### config.mk
export PLATFORM = asap7
export DESIGN_NAME = unidad_control_multiciclo
export DESIGN_NICKNAME = d
export VERILOG_FILES = /design/src/rtl/unidad_control_multiciclo.sv
export SDC_FILE = /design/constraint.sdc
export NUM_CORES = 1
export LEC_CHECK = 0
export ABC_AREA = 1
export BUFFER_PORTS_ARGS = -buffer_cell BUFx4_ASAP7_75t_R
export CAP_MARGIN = 20
export CELL_PAD_IN_SITES_DETAIL_PLACEMENT = 0
export CELL_PAD_IN_SITES_GLOBAL_PLACEMENT = 1
export CORE_MARGIN = 1.5
export CORE_UTILIZATION = 41
export CORNER = BC
export DETAILED_ROUTE_END_ITERATION = 6
export PLACE_DENSITY_LB_ADDON = 0.1
export SYNTH_ARGS = -nofsm -noshare
export SYNTH_HDL_FRONTEND = slang
export SYNTH_SLANG_ARGS = --single-unit
### constraint.sdc
# times in ps, capacitances in fF
create_clock -name clk -period 210 [get_ports clk]
set_input_delay 10.5 -clock clk [delete_from_list [all_inputs] [get_ports clk]]
set_output_delay 10.5 -clock clk [all_outputs]
set_load 1 [all_outputs]
### src/rtl/unidad_control_multiciclo.sv
// Multicycle MIPS-style control unit (Moore FSM).
// Sequences FETCH/DECODE and the per-class execution states, and decodes the datapath
// controls from the current state and the opcode latched in DECODE.
// Ports:
//   clk, reset        - rising-edge clock, synchronous active-high reset
//   OpCode            - instruction opcode, sampled in DECODE
//   MemReady          - memory access completes this cycle
//   PCWrite..ALUSrcA  - one-bit datapath controls
//   ALUSrcB, PCSource - operand / PC source selects
//   ALUOp             - ALU operation class, 3-bit codes zero-extended to ALUOP_W
//   BranchType        - 00 beq, 01 bne, 10 bgtz
//   State             - current FSM state
//   IllegalOp         - pulse in DECODE for an unknown opcode
//   InstrDone         - pulse in the last cycle of each legal instruction
//   InstrCount        - retired-instruction counter, wraps
module unidad_control_multiciclo #(
   parameter int unsigned ALUOP_W     = 3,
   parameter bit          MEM_WAIT_EN = 1'b1,
   parameter int unsigned CNT_W       = 16
) (
   input  logic               clk,
   input  logic               reset,
   input  logic [5:0]         OpCode,
   input  logic               MemReady,
   output logic               PCWrite,
   output logic               PCWriteCond,
   output logic               IorD,
   output logic               MemRead,
   output logic               MemWrite,
   output logic               IRWrite,
   output logic               MemToReg,
   output logic               RegDst,
   output logic               RegWrite,
   output logic               ALUSrcA,
   output logic [1:0]         ALUSrcB,
   output logic [1:0]         PCSource,
   output logic [ALUOP_W-1:0] ALUOp,
   output logic [1:0]         BranchType,
   output logic [3:0]         State,
   output logic               IllegalOp,
   output logic               InstrDone,
   output logic [CNT_W-1:0]   InstrCount
);

   typedef enum logic [3:0] {
      StFetch  = 4'd0,
      StDecode = 4'd1,
      StMemAdr = 4'd2,
      StMemRd  = 4'd3,
      StMemWb  = 4'd4,
      StMemWr  = 4'd5,
      StExec   = 4'd6,
      StRwb    = 4'd7,
      StIExec  = 4'd8,
      StIwb    = 4'd9,
      StBranch = 4'd10,
      StJump   = 4'd11
   } state_e;

   localparam logic [5:0] OpRtype = 6'b000000;
   localparam logic [5:0] OpJ     = 6'b000010;
   localparam logic [5:0] OpBeq   = 6'b000100;
   localparam logic [5:0] OpBne   = 6'b000101;
   localparam logic [5:0] OpBgtz  = 6'b000111;
   localparam logic [5:0] OpAddi  = 6'b001000;
   localparam logic [5:0] OpSlti  = 6'b001010;
   localparam logic [5:0] OpAndi  = 6'b001100;
   localparam logic [5:0] OpOri   = 6'b001101;
   localparam logic [5:0] OpLw    = 6'b100011;
   localparam logic [5:0] OpSw    = 6'b101011;

   state_e           state_q, state_d;
   logic [5:0]       op_q, op_d;
   logic [CNT_W-1:0] cnt_q, cnt_d;

   logic mem_rdy;
   logic pc_write, pc_write_cond, mem_read, mem_write, ir_write, reg_write;
   logic illegal_op, instr_done;
   logic [2:0] alu_op3;

   // With waiting disabled every memory access completes in one cycle.
   assign mem_rdy = MEM_WAIT_EN ? MemReady : 1'b1;

   // Next-state and opcode latch.
   always_comb begin
      state_d = StFetch;
      op_d    = op_q;
      case (state_q)
         StFetch:  state_d = mem_rdy ? StDecode : StFetch;
         StDecode: begin
            op_d = OpCode;
            case (OpCode)
               OpLw, OpSw:                   state_d = StMemAdr;
               OpRtype:                      state_d = StExec;
               OpAddi, OpAndi, OpOri, OpSlti: state_d = StIExec;
               OpBeq, OpBne, OpBgtz:         state_d = StBranch;
               OpJ:                          state_d = StJump;
               default:                      state_d = StFetch;
            endcase
         end
         StMemAdr: state_d = (op_q == OpSw) ? StMemWr : StMemRd;
         StMemRd:  state_d = mem_rdy ? StMemWb : StMemRd;
         StMemWb:  state_d = StFetch;
         StMemWr:  state_d = mem_rdy ? StFetch : StMemWr;
         StExec:   state_d = StRwb;
         StRwb:    state_d = StFetch;
         StIExec:  state_d = StIwb;
         StIwb:    state_d = StFetch;
         StBranch: state_d = StFetch;
         StJump:   state_d = StFetch;
         default:  state_d = StFetch;
      endcase
   end

   assign cnt_d = instr_done ? cnt_q + CNT_W'(1) : cnt_q;

   always_ff @(posedge clk) begin
      if (reset) begin
         state_q <= StFetch;
         op_q    <= 6'd0;
         cnt_q   <= '0;
      end else begin
         state_q <= state_d;
         op_q    <= op_d;
         cnt_q   <= cnt_d;
      end
   end

   // Output decode from state and latched opcode; only FETCH/MEMWR look at MemReady and
   // DECODE looks at the live opcode (the latched copy is not yet valid there).
   always_comb begin
      pc_write      = 1'b0;
      pc_write_cond = 1'b0;
      IorD          = 1'b0;
      mem_read      = 1'b0;
      mem_write     = 1'b0;
      ir_write      = 1'b0;
      MemToReg      = 1'b0;
      RegDst        = 1'b0;
      reg_write     = 1'b0;
      ALUSrcA       = 1'b0;
      ALUSrcB       = 2'b00;
      PCSource      = 2'b00;
      alu_op3       = 3'b000;
      BranchType    = 2'b00;
      illegal_op    = 1'b0;
      instr_done    = 1'b0;
      case (state_q)
         StFetch: begin
            mem_read = 1'b1;
            ALUSrcB  = 2'b01;
            ir_write = mem_rdy;
            pc_write = mem_rdy;
         end
         StDecode: begin
            ALUSrcB = 2'b11;
            case (OpCode)
               OpLw, OpSw, OpRtype, OpAddi, OpAndi, OpOri, OpSlti,
               OpBeq, OpBne, OpBgtz, OpJ: illegal_op = 1'b0;
               default:                   illegal_op = 1'b1;
            endcase
         end
         StMemAdr: begin
            ALUSrcA = 1'b1;
            ALUSrcB = 2'b10;
         end
         StMemRd: begin
            mem_read = 1'b1;
            IorD     = 1'b1;
         end
         StMemWb: begin
            reg_write  = 1'b1;
            MemToReg   = 1'b1;
            instr_done = 1'b1;
         end
         StMemWr: begin
            mem_write  = 1'b1;
            IorD       = 1'b1;
            instr_done = mem_rdy;
         end
         StExec: begin
            ALUSrcA = 1'b1;
            alu_op3 = 3'b010;
         end
         StRwb: begin
            RegDst     = 1'b1;
            reg_write  = 1'b1;
            instr_done = 1'b1;
         end
         StIExec: begin
            ALUSrcA = 1'b1;
            ALUSrcB = 2'b10;
            case (op_q)
               OpAndi:  alu_op3 = 3'b100;
               OpOri:   alu_op3 = 3'b101;
               OpSlti:  alu_op3 = 3'b111;
               default: alu_op3 = 3'b000;
            endcase
         end
         StIwb: begin
            reg_write  = 1'b1;
            instr_done = 1'b1;
         end
         StBranch: begin
            ALUSrcA       = 1'b1;
            pc_write_cond = 1'b1;
            PCSource      = 2'b01;
            instr_done    = 1'b1;
            case (op_q)
               OpBne: begin
                  alu_op3    = 3'b001;
                  BranchType = 2'b01;
               end
               OpBgtz: begin
                  alu_op3    = 3'b110;
                  BranchType = 2'b10;
               end
               default: begin
                  alu_op3    = 3'b001;
                  BranchType = 2'b00;
               end
            endcase
         end
         StJump: begin
            pc_write   = 1'b1;
            PCSource   = 2'b10;
            instr_done = 1'b1;
         end
         default: ;
      endcase
   end

   // State-changing strobes are forced low while reset is held.
   assign PCWrite     = pc_write & ~reset;
   assign PCWriteCond = pc_write_cond & ~reset;
   assign MemRead     = mem_read & ~reset;
   assign MemWrite    = mem_write & ~reset;
   assign IRWrite     = ir_write & ~reset;
   assign RegWrite    = reg_write & ~reset;
   assign IllegalOp   = illegal_op & ~reset;
   assign InstrDone   = instr_done & ~reset;

   assign ALUOp      = ALUOP_W'(alu_op3);
   assign State      = state_q;
   assign InstrCount = cnt_q;

endmodule

==> results of run 1 <==
## critical path, cell delays in order, from the launching register on
cell      delay [ps]
DFFHQNx2          52
BUFx3             17
AND2x2            20
AND2x4            17
INVx1              9
NOR3x1            12
AND2x2            15
BUFx4             18
## final timing paths
path                  start              to  depth (start not counted)  slack (ps)
setup / recovery   State[3]       IllegalOp                          7          -1
hold / removal    OpCode[4]         op_q[4]                          4           2
setup reg to reg   State[0]  InstrCount[12]                         11           9
hold reg to reg     op_q[4]         op_q[4]                          1          40
## flip-flops by register name, indices dropped and copies added (netlist names)
name / count
State: 4
op_q: 6
InstrCount: 16
## timing repair
item,in CTS,in global routing
resized for setup,18,15
hold buffers,7,0
hold endpoints to repair,8,0
setup buffers,11,2
pin swaps,6,2
endpoints found under the setup margin,8,16
## placed cells by master, fill, tap and decap left out, types with 12 or more instances in the layout
master,Yosys,final
BUFx4,0,44
INVx1,40,36
DFFHQNx1,26,23
NOR2x1,26,23
OA21x2,18,18
NAND2x1,20,17
BUFx3,2,15
OAI21x1,13,13
AND3x1,14,12
NOR2x2,9,12
## area by class of cell
type / count / share of cell area (%)
multi-input cells: 162 / 47.9
repair buffers: 76 / 20.5
flip-flops and latches: 26 / 20.4
inverters: 44 / 5.92
well taps: 58 / 4.52
clock buffers: 3 / 0.585
clock inverters: 1 / 0.195
## routing by layer
layer	GRT usage (%)	up-vias	wire length, um
M7	0	-	0
M6	0	0	0
M5	1.61	0	19
M4	1.92	25	45
M3	10.9	90	270
M2	13.9	1111	251
M1	-	903	-
## where the power goes
group,total (uW),internal (uW),switching (uW)
clock,85.0,22.6,62.3
combinational,93.0,46.6,46.4
sequential,199,194,5.20
total,377,263,114
## cells by family (layout without fill, tap and decap cells)
| logic type | Yosys count | in the layout | synth area share, % |
|---|---|---|---|
| flip-flops | 26 | 26 | 27.8 |
| buffers and inverters | 49 | 124 | 9.47 |
| AO/OA/AOI/OAI | 53 | 53 | 20.9 |
| AND/OR/NAND/NOR | 109 | 109 | 41.8 |
## per-stage QoR
stage | total power, uW | TNS [ps]
floorplan | 262 | 0
global placement | 285 | 0
detailed placement | 285 | 0
CTS | 378 | -1.86
global route | 388 | -32.9
finish | 377 | -1.24
==> results.sh, run 1 <==
export IMPL_outcome="complete, but fails checks"
export IMPL_violations="setup timing"
export IMPL_stdcell_count=370
export IMPL_finalNetCount=322
export IMPL_path_class="register to primary output"
export IMPL_syn_cell_area_sq_um=27.3
export IMPL_grt_pass1_wl_um=959
export IMPL_multi_input_area_sq_um=17.9
export IMPL_rsz0062_at_grt="yes"
export IMPL_ioPinCount=50
export IMPL_synth_top_area_share_pct=27.8
export IMPL_initial_core_util_pct=43.0
export IMPL_drive_above_1_share_pct=48.7
export IMPL_drtAntennaViolNets=0
export IMPL_die_width_um=11.2
export IMPL_powerDensity_nw_per_um2=10100
export IMPL_cts_path_max_buffers=2
export IMPL_yosysWarnings=1
export IMPL_syn_avg_cell_area_sq_um=0.115
export IMPL_final_util_pct=59.0
export IMPL_drt_iter0_markers=25
export IMPL_gr_usage_all_layers_pct=5.83
export IMPL_clock_latency_ps=39
export IMPL_crit_arrival_ps=201
export IMPL_clkTransAtPathRegs_ps=34
export IMPL_worstPathRequired_ps=200
export IMPL_wirelength_um=586
export IMPL_cts_tree="done"
export IMPL_final_min_clock_period_ps=211
export IMPL_syn_num_nets=246
export IMPL_viasPerCell=5.75
export IMPL_route_detailed_drc=0
export IMPL_synth_most_common_cell="INVx1"
export IMPL_hp_class="primary input to register"
export IMPL_io_buffers=49
export IMPL_post_place_ws_ps=9.73
export IMPL_grt_overflow_total=0
export IMPL_whs_ps=2.00
export IMPL_wl_per_cell_um=1.58
export IMPL_slew_viol_final=0
export IMPL_final_area_sq_um=37.4
export IMPL_worstSetupStartpointType="register"
export IMPL_ys_ff_latch=26
export IMPL_n_fill_cell=372
export IMPL_finalSetupViolations=2
export IMPL_htree_levels=1
export IMPL_place_area_sq_um=34.1
export IMPL_cts_buffers=3
export IMPL_clock_root_buffer="BUFx2"
export IMPL_ir_drop_mv=2.94
export IMPL_coreArea_sq_um=63.4
export IMPL_fin_worst_skew_ps=3.47
export IMPL_end_kind="primary output"
export IMPL_drtPass1Iterations=2
export IMPL_synth_ff_type="DFFHQNx1"
export IMPL_synth_async_reset_ratio_pct=0
export IMPL_synth_seq_area_share_pct=27.8
export IMPL_synth_cells=237
export IMPL_clock_sinks=26
export IMPL_final_hold_viol_count=0
export IMPL_layout_setup_ws_ps=-1.02
export IMPL_fp_dieArea_sq_um=124
export IMPL_route_vias_total=2129
export IMPL_place_inst=346
export IMPL_synth_distinct_cells=26
export IMPL_post_route_period_util_pct=100
export IMPL_place_congestion=0.540
export IMPL_grt_max_degree=22
export IMPL_cp_max_fo=4
export IMPL_placementRows=29
export IMPL_syn_to_final_growth_pct=37.3
export IMPL_synth_common_cells="40 x INVx1, 26 x DFFHQNx1, 26 x NOR2x1"
export IMPL_worst_slew_pin_slew_ps=58.2
export IMPL_synth_top_area_cell="DFFHQNx1"
export IMPL_seq_area_sq_um=7.63
export IMPL_synth_area_top_cells="DFFHQNx1 28%, NOR2x1 8.3%, OA21x2 6.7%"
export IMPL_die_height_um=11.2
export IMPL_antennaDiodeCount=0
export IMPL_max_freq_mhz=4740
export IMPL_slew_headroom_pct=81.8
export IMPL_maxCapViolCount=0
export IMPL_first_global_vias=2046
export IMPL_leakagePower_uw=0.0268
export IMPL_dp_hpwl_um=460
Note: power is estimated with default switching activity, not from simulation.
==> inputs of run 2 (changes only) <==
--- a/config.mk
+++ b/config.mk
@@ -17,2 +17,3 @@
 export PLACE_DENSITY_LB_ADDON = 0.1
+export RECOVER_POWER = 50
 export SYNTH_ARGS = -nofsm -noshare
==> constraint.sdc (replaced) <==
# times in ps, capacitances in fF
create_clock -name clk -period 200 [get_ports clk]
set_input_delay 30 -clock clk [delete_from_list [all_inputs] [get_ports clk]]
set_output_delay 30 -clock clk [all_outputs]
set_load 1 [all_outputs]
==> run 2 against run 1 <==
The run still ends with setup timing unresolved. Critical path depth is 1 higher. Register-to-register slack worse by 19 ps. Via count is 4.3% higher. Cell area is 6.8% higher. Highest routed layer unchanged.
==> results.sh, run 2 (synthesis results as in run 1) <==
export IMPL_outcome="complete, but fails checks"
export IMPL_violations="setup timing"
export IMPL_internal_power_uw=280
export IMPL_route_vias_total=2221
export IMPL_clock_root_buffer="BUFx2"
export IMPL_grt_overflow_total=0
export IMPL_htree_levels=1
export IMPL_finalNetCount=336
export IMPL_gr_usage_all_layers_pct=5.98
export IMPL_final_min_clock_period_ps=227
export IMPL_worstPathRequired_ps=170
export IMPL_p_total_uw=404
export IMPL_clock_sinks=26
export IMPL_antennaDiodeCount=0
export IMPL_first_global_vias=2161
export IMPL_power_share_sequential_pct=51.8
export IMPL_die_height_um=11.2
export IMPL_finalSetupViolations=26
export IMPL_slew_viol_final=0
export IMPL_slew_headroom_pct=85.0
export IMPL_m3_length_um=273
export IMPL_final_hold_viol_count=0
export IMPL_viasPerCell=5.78
export IMPL_crit_arrival_ps=197
export IMPL_leakagePower_uw=0.0315
export IMPL_drt_iter0_markers=29
export IMPL_ioPinCount=50
export IMPL_io_buffers=49
export IMPL_dr_wl_m4_um=54
export IMPL_powerDensity_nw_per_um2=10100
export IMPL_fin_worst_skew_ps=3.83
export IMPL_drive_above_1_share_pct=52.8
export IMPL_cp_slowest_stage_delay_ps=56
export IMPL_crit_family="flip-flops"
export IMPL_worstSetupStartpointType="register"
export IMPL_ir_drop_mv=2.84
export IMPL_cts_buffers=3
export IMPL_postCtsHoldBufs=0
export IMPL_cts_path_max_buffers=2
export IMPL_final_area_sq_um=39.9
export IMPL_cts_tree="done"
export IMPL_post_route_period_util_pct=113
export IMPL_fp_dieArea_sq_um=124
export IMPL_path_class="register to primary output"
export IMPL_p_sw_uw=124
export IMPL_grt_pass1_wl_um=973
export IMPL_pwr_share_clk_pct=22.7
export IMPL_wl_m2_um=255
export IMPL_grt_max_degree=22
export IMPL_hp_class="primary input to register"
export IMPL_stdcell_count=384
export IMPL_rsz0062_at_grt="yes"
export IMPL_path_buf_inv=3
export IMPL_placementRows=29
export IMPL_maxCapViolCount=0
export IMPL_worst_slew_pin_slew_ps=48.0
export IMPL_coreArea_sq_um=63.4
export IMPL_path_cells="INVx4 -> NAND2x2 -> BUFx6f -> NOR2x2 -> AOI21x1 -> NAND2x2 -> AND2x4 -> BUFx6f"
export IMPL_pwr_share_comb_pct=25.5
export IMPL_place_congestion=0.554
export IMPL_slowest_stage="DFFHQNx2"
export IMPL_layout_setup_ws_ps=-26.6
export IMPL_swShare_pct=30.6
export IMPL_clock_latency_ps=40
export IMPL_wl_per_cell_um=1.57
export IMPL_dp_hpwl_um=479
export IMPL_wirelength_um=604
export IMPL_final_cell_mix="32 x INVx1, 32 x BUFx4, 25 x BUFx3"
export IMPL_syn_to_final_growth_pct=46.6
export IMPL_initial_core_util_pct=43.0
export IMPL_place_inst=361
export IMPL_route_detailed_drc=0
export IMPL_max_freq_mhz=4410
export IMPL_drtAntennaViolNets=0
export IMPL_largest_register_ffs=16
export IMPL_place_area_sq_um=35.5
export IMPL_drtPass1Iterations=2
export IMPL_n_fill_cell=379
export IMPL_die_width_um=11.2
export IMPL_cp_max_fo=3
export IMPL_fin_tns_setup_ps=-375
export IMPL_end_kind="primary output"
export IMPL_clkTransAtPathRegs_ps=35
run 2: through the flow:
step | util [%] | hold slack (ps) | setup slack, ps
final | 63.0 | 10.7 | -26.6
after detailed placement | 56.0 | 38.3 | -0.772
after global placement | 56.0 | 38.2 | 0.756
after floorplan | - | 34.8 | 9.33
after CTS | 61.2 | 9.92 | -27.1
after global routing | 63.0 | 9.44 | -33.7
run 2: path summary, 6_finish.rpt:
check | from | to | slack [ps] | cells past startpoint
setup reg to reg | State[0] | InstrCount[14] | -11 | 11
hold reg to reg | op_q[4] | op_q[4] | 40 | 1
hold / removal | OpCode[3] | op_q[3] | 11 | 2
setup / recovery | State[0] | InstrDone | -27 | 8
run 2: final cells by class:
class / instances / area [sq um] / share of cell area (%)
sequential: 26 / 7.63 / 19.1
multi-input combinational: 162 / 18.2 / 45.5
clock inverter: 1 / 0.0729 / 0.182
tap: 58 / 1.69 / 4.23
timing repair buffer: 90 / 9.91 / 24.8
inverter: 44 / 2.25 / 5.62
clock buffer: 3 / 0.219 / 0.547
run 2: power groups by stage:
stage / sequential [uW] / clock [uW] / combinational, uW
3_5_place_dp: 216 / 0 / 86.4
3_3_place_gp: 216 / 0 / 86.5
4_1_cts: 209 / 92.0 / 102
6_report: 209 / 91.6 / 103
5_1_grt: 209 / 97.2 / 108
2_1_floorplan: 216 / 0 / 59.1
run 2: metal layers:
metal | global-route usage (%) | part of all wire [%]
M6 | 0 | 0
M2 | 13.4 | 42
M7 | 0 | 0
M5 | 1.88 | 3.5
M4 | 2.21 | 8.9
M3 | 11.5 | 45
run 2: timing repair:
item / in CTS / in global routing
endpoints found under the setup margin: 18 / 29
pin swaps: 14 / 12
setup buffers: 13 / 7
gates resized for setup: 51 / 14
run 2: worst register-to-register path, stage by stage, from the launching register on:
cell and delay [ps]:
DFFHQNx2 58, INVx4 14, NAND2x2 10, BUFx6f 16, NOR2x2 8, AOI21x1 12, NAND2x2 15, BUFx6f 18
BUFx6f 19, NAND3x1 9, AND2x2 20, NOR2x2 7
==> inputs of run 3 (changes only) <==
- ABC_AREA: 1 -> unset
- CORE_UTILIZATION: 41 -> 40
==> run 3 against run 2 <==
The flow still finishes with violations (setup timing). Hold slack lost 6.5 ps. Wire length increased by 3.5%. Synthesized cell count fell by 8.0%. Sequential share of layout area up 0.27 points. Cell area decreased by 1.8%. Global-route usage up 0.28 points. Cell count shrank 1.6%. Core utilization rose by 3.3 points. Fmax decreased by 1.5%. Register-to-register slack worse by 3 ps. Critical path depth is 2 lower. Critical endpoint is now ALUOp[0]. Largest cell class unchanged. Largest power group unchanged.
==> results.sh, run 3 <==
export IMPL_outcome="complete, but fails checks"
export IMPL_violations="setup timing"
export IMPL_clock_latency_ps=37
export IMPL_reg2reg_depth=9
export IMPL_syn_to_final_growth_pct=58.8
export IMPL_largest_register_ffs=16
export IMPL_fp_dieArea_sq_um=118
export IMPL_rsz0062_at_grt="yes"
export IMPL_cp_slowest_stage_delay_ps=52
export IMPL_path_class="register to primary output"
export IMPL_io_buffers=49
export IMPL_cp_max_fo=3
export IMPL_finalSetupViolations=24
export IMPL_place_congestion=0.526
export IMPL_coreArea_sq_um=59.2
export IMPL_final_hold_viol_count=0
export IMPL_synth_common_cells="36 x INVx1, 26 x DFFHQNx1, 24 x AND3x1"
export IMPL_path_cells="NAND2x1 -> OR4x1 -> INVx1 -> AND5x1 -> AO221x1 -> BUFx4f"
export IMPL_worst_slew_pin_slew_ps=61.7
export IMPL_whs_ps=4.21
export IMPL_leakagePower_uw=0.0336
export IMPL_viasPerCell=6.15
export IMPL_placementRows=28
export IMPL_dp_hpwl_um=455
export IMPL_crit_family="simple AND/OR/NAND/NOR gates"
export IMPL_clkTransAtPathRegs_ps=33
export IMPL_synth_top_area_share_pct=30.7
export IMPL_maxCapViolCount=0
export IMPL_final_area_sq_um=39.2
export IMPL_worstPathRequired_ps=170
export IMPL_worstSetupStartpoint="State[0]"
export IMPL_synth_distinct_cells=31
export IMPL_grt_max_degree=17
export IMPL_syn_avg_cell_area_sq_um=0.113
export IMPL_wl_per_cell_um=1.65
export IMPL_slew_viol_final=0
export IMPL_crit_arrival_ps=200
export IMPL_path_depth=6
export IMPL_route_vias_total=2324
export IMPL_slowest_stage="DFFHQNx2"
export IMPL_synth_async_reset_ratio_pct=0
export IMPL_place_area_sq_um=33.3
export IMPL_finalNetCount=332
export IMPL_r2r_slack_ps=-13
export IMPL_r2r_start="State[0]"
export IMPL_final_cell_mix="39 x BUFx3, 33 x INVx1, 31 x BUFx4, 31 x BUFx6f, 25 x DFFHQNx1"
export IMPL_clock_root_buffer="BUFx2"
export IMPL_synth_seq_area_share_pct=30.7
export IMPL_n_fill_cell=310
export IMPL_htree_levels=1
export IMPL_ioPinCount=50
export IMPL_synth_top_area_cell="DFFHQNx1"
export IMPL_r2r_end="InstrCount[12]"
export IMPL_max_freq_mhz=4350
export IMPL_cts_path_max_buffers=2
export IMPL_wirelength_um=625
export IMPL_drive_above_1_share_pct=55.0
export IMPL_layout_setup_ws_ps=-30.1
export IMPL_seq_area_sq_um=7.60
export IMPL_worstSetupStartpointType="register"
export IMPL_synth_ff_type="DFFHQNx1"
export IMPL_drtAntennaViolNets=0
export IMPL_antennaDiodeCount=0
export IMPL_end_kind="primary output"
export IMPL_die_width_um=10.9
export IMPL_synth_area_top_cells="DFFHQNx1 31%, AND3x1 8.5%, INVx1 6.4%"
export IMPL_synth_cells=218
export IMPL_grt_overflow_total=0
export IMPL_path_buf_inv=2
export IMPL_grt_pass1_wl_mm=1.00
export IMPL_slew_headroom_pct=80.7
export IMPL_final_min_clock_period_ps=230
export IMPL_ys_ff_latch=26
export IMPL_die_height_um=10.9
export IMPL_clock_sinks=26
export IMPL_cts_tree="done"
export IMPL_drt_iter0_markers=83
export IMPL_final_common_cell="BUFx3"
export IMPL_first_global_vias=2174
export IMPL_synth_most_common_cell="INVx1"
export IMPL_powerDensity_nw_per_um2=12300
export IMPL_initial_core_util_pct=41.7
export IMPL_cts_buffers=3
export IMPL_fin_worst_skew_ps=3.23
export IMPL_postCtsHoldBufs=0
export IMPL_drtPass1Iterations=2
export IMPL_route_detailed_drc=0
export IMPL_critPathCapture="ALUOp[0]"
export IMPL_post_route_period_util_pct=115
export IMPL_syn_num_nets=227
export IMPL_ir_drop_mv=3.65
export IMPL_hp_class="primary input to register"
export IMPL_multi_input_area_sq_um=15.5
export IMPL_syn_cell_area_sq_um=24.7
export IMPL_yosysWarnings=1
export IMPL_gr_usage_all_layers_pct=6.26
run 3: kinds of logic (layout without fill, tap and decap cells):
logic type | Yosys count | after routing | share of synthesized area [%]
compound gates | 41 | 41 | 17.9
xor+xnor | 8 | 8 | 5.31
simple gates | 94 | 94 | 35.9
buf+inv | 49 | 153 | 10.2
flops | 26 | 26 | 30.7
run 3: worst reg2reg max path: stages, from the launching register on:
cell,delay [ps]
DFFHQNx2,53
BUFx6f,19
INVx4,5
OA211x2,19
AOI22x1,13
BUFx3,17
BUFx6f,14
OR5x1,34
XNOR2x2,21
AND2x2,14
run 3: how the worst min path moves through the flow:
stage / start / depth (start not counted) / to / slack (ps)
after floorplan: OpCode[1] / 2 / op_q[1] / 36
after global placement: reset / 2 / InstrCount[13] / 47
after detailed placement: reset / 2 / InstrCount[13] / 46
after CTS: reset / 2 / InstrCount[13] / 4
after global routing: reset / 2 / InstrCount[13] / 4
final: reset / 2 / InstrCount[13] / 4
run 3: per-layer routing:
metal	GRT usage [%]	wire length, um	up-vias
M7	0	0	-
M6	0	0	0
M5	1.61	16	0
M4	1.83	51	28
M3	13.9	332	139
M2	12.7	225	1206
M1	-	-	951
run 3: what timing repair did:
action	CTS	global route
endpoints found under the setup margin	18	34
gates resized for setup	55	21
setup buffers	28	10
pin swaps	24	16
run 3: cell type report:
type	count	share of cell area (%)
multi-input combinational	143	39.5
inverter	37	4.35
timing repair buffer	112	31.8
sequential	26	19.4
clock buffer	4	0.855
tap	56	4.16
run 3: report_power, final:
group	total, uW	internal, uW	switching (uW)
Combinational	175	103	71.8
Sequential	213	207	5.67
Clock	93.2	32.6	60.5
Total	481	343	138
run 3: metrics by stage:
| step | setup WS (ps) | total power (uW) | setup TNS [ps] | cells | util (%) |
|---|---|---|---|---|---|
| 3_3_place_gp | 2.26 | 346 | 0 | 341 | 56.3 |
| 5_1_grt | -33.6 | 493 | -437 | 378 | 66.3 |
| 6_report | -30.1 | 481 | -302 | 378 | 66.3 |
| 3_5_place_dp | 1.35 | 346 | 0 | 341 | 56.3 |
| 2_1_floorplan | -21.4 | 300 | -51.3 | 218 | - |
| 4_1_cts | -27.8 | 469 | -231 | 371 | 64.1 |
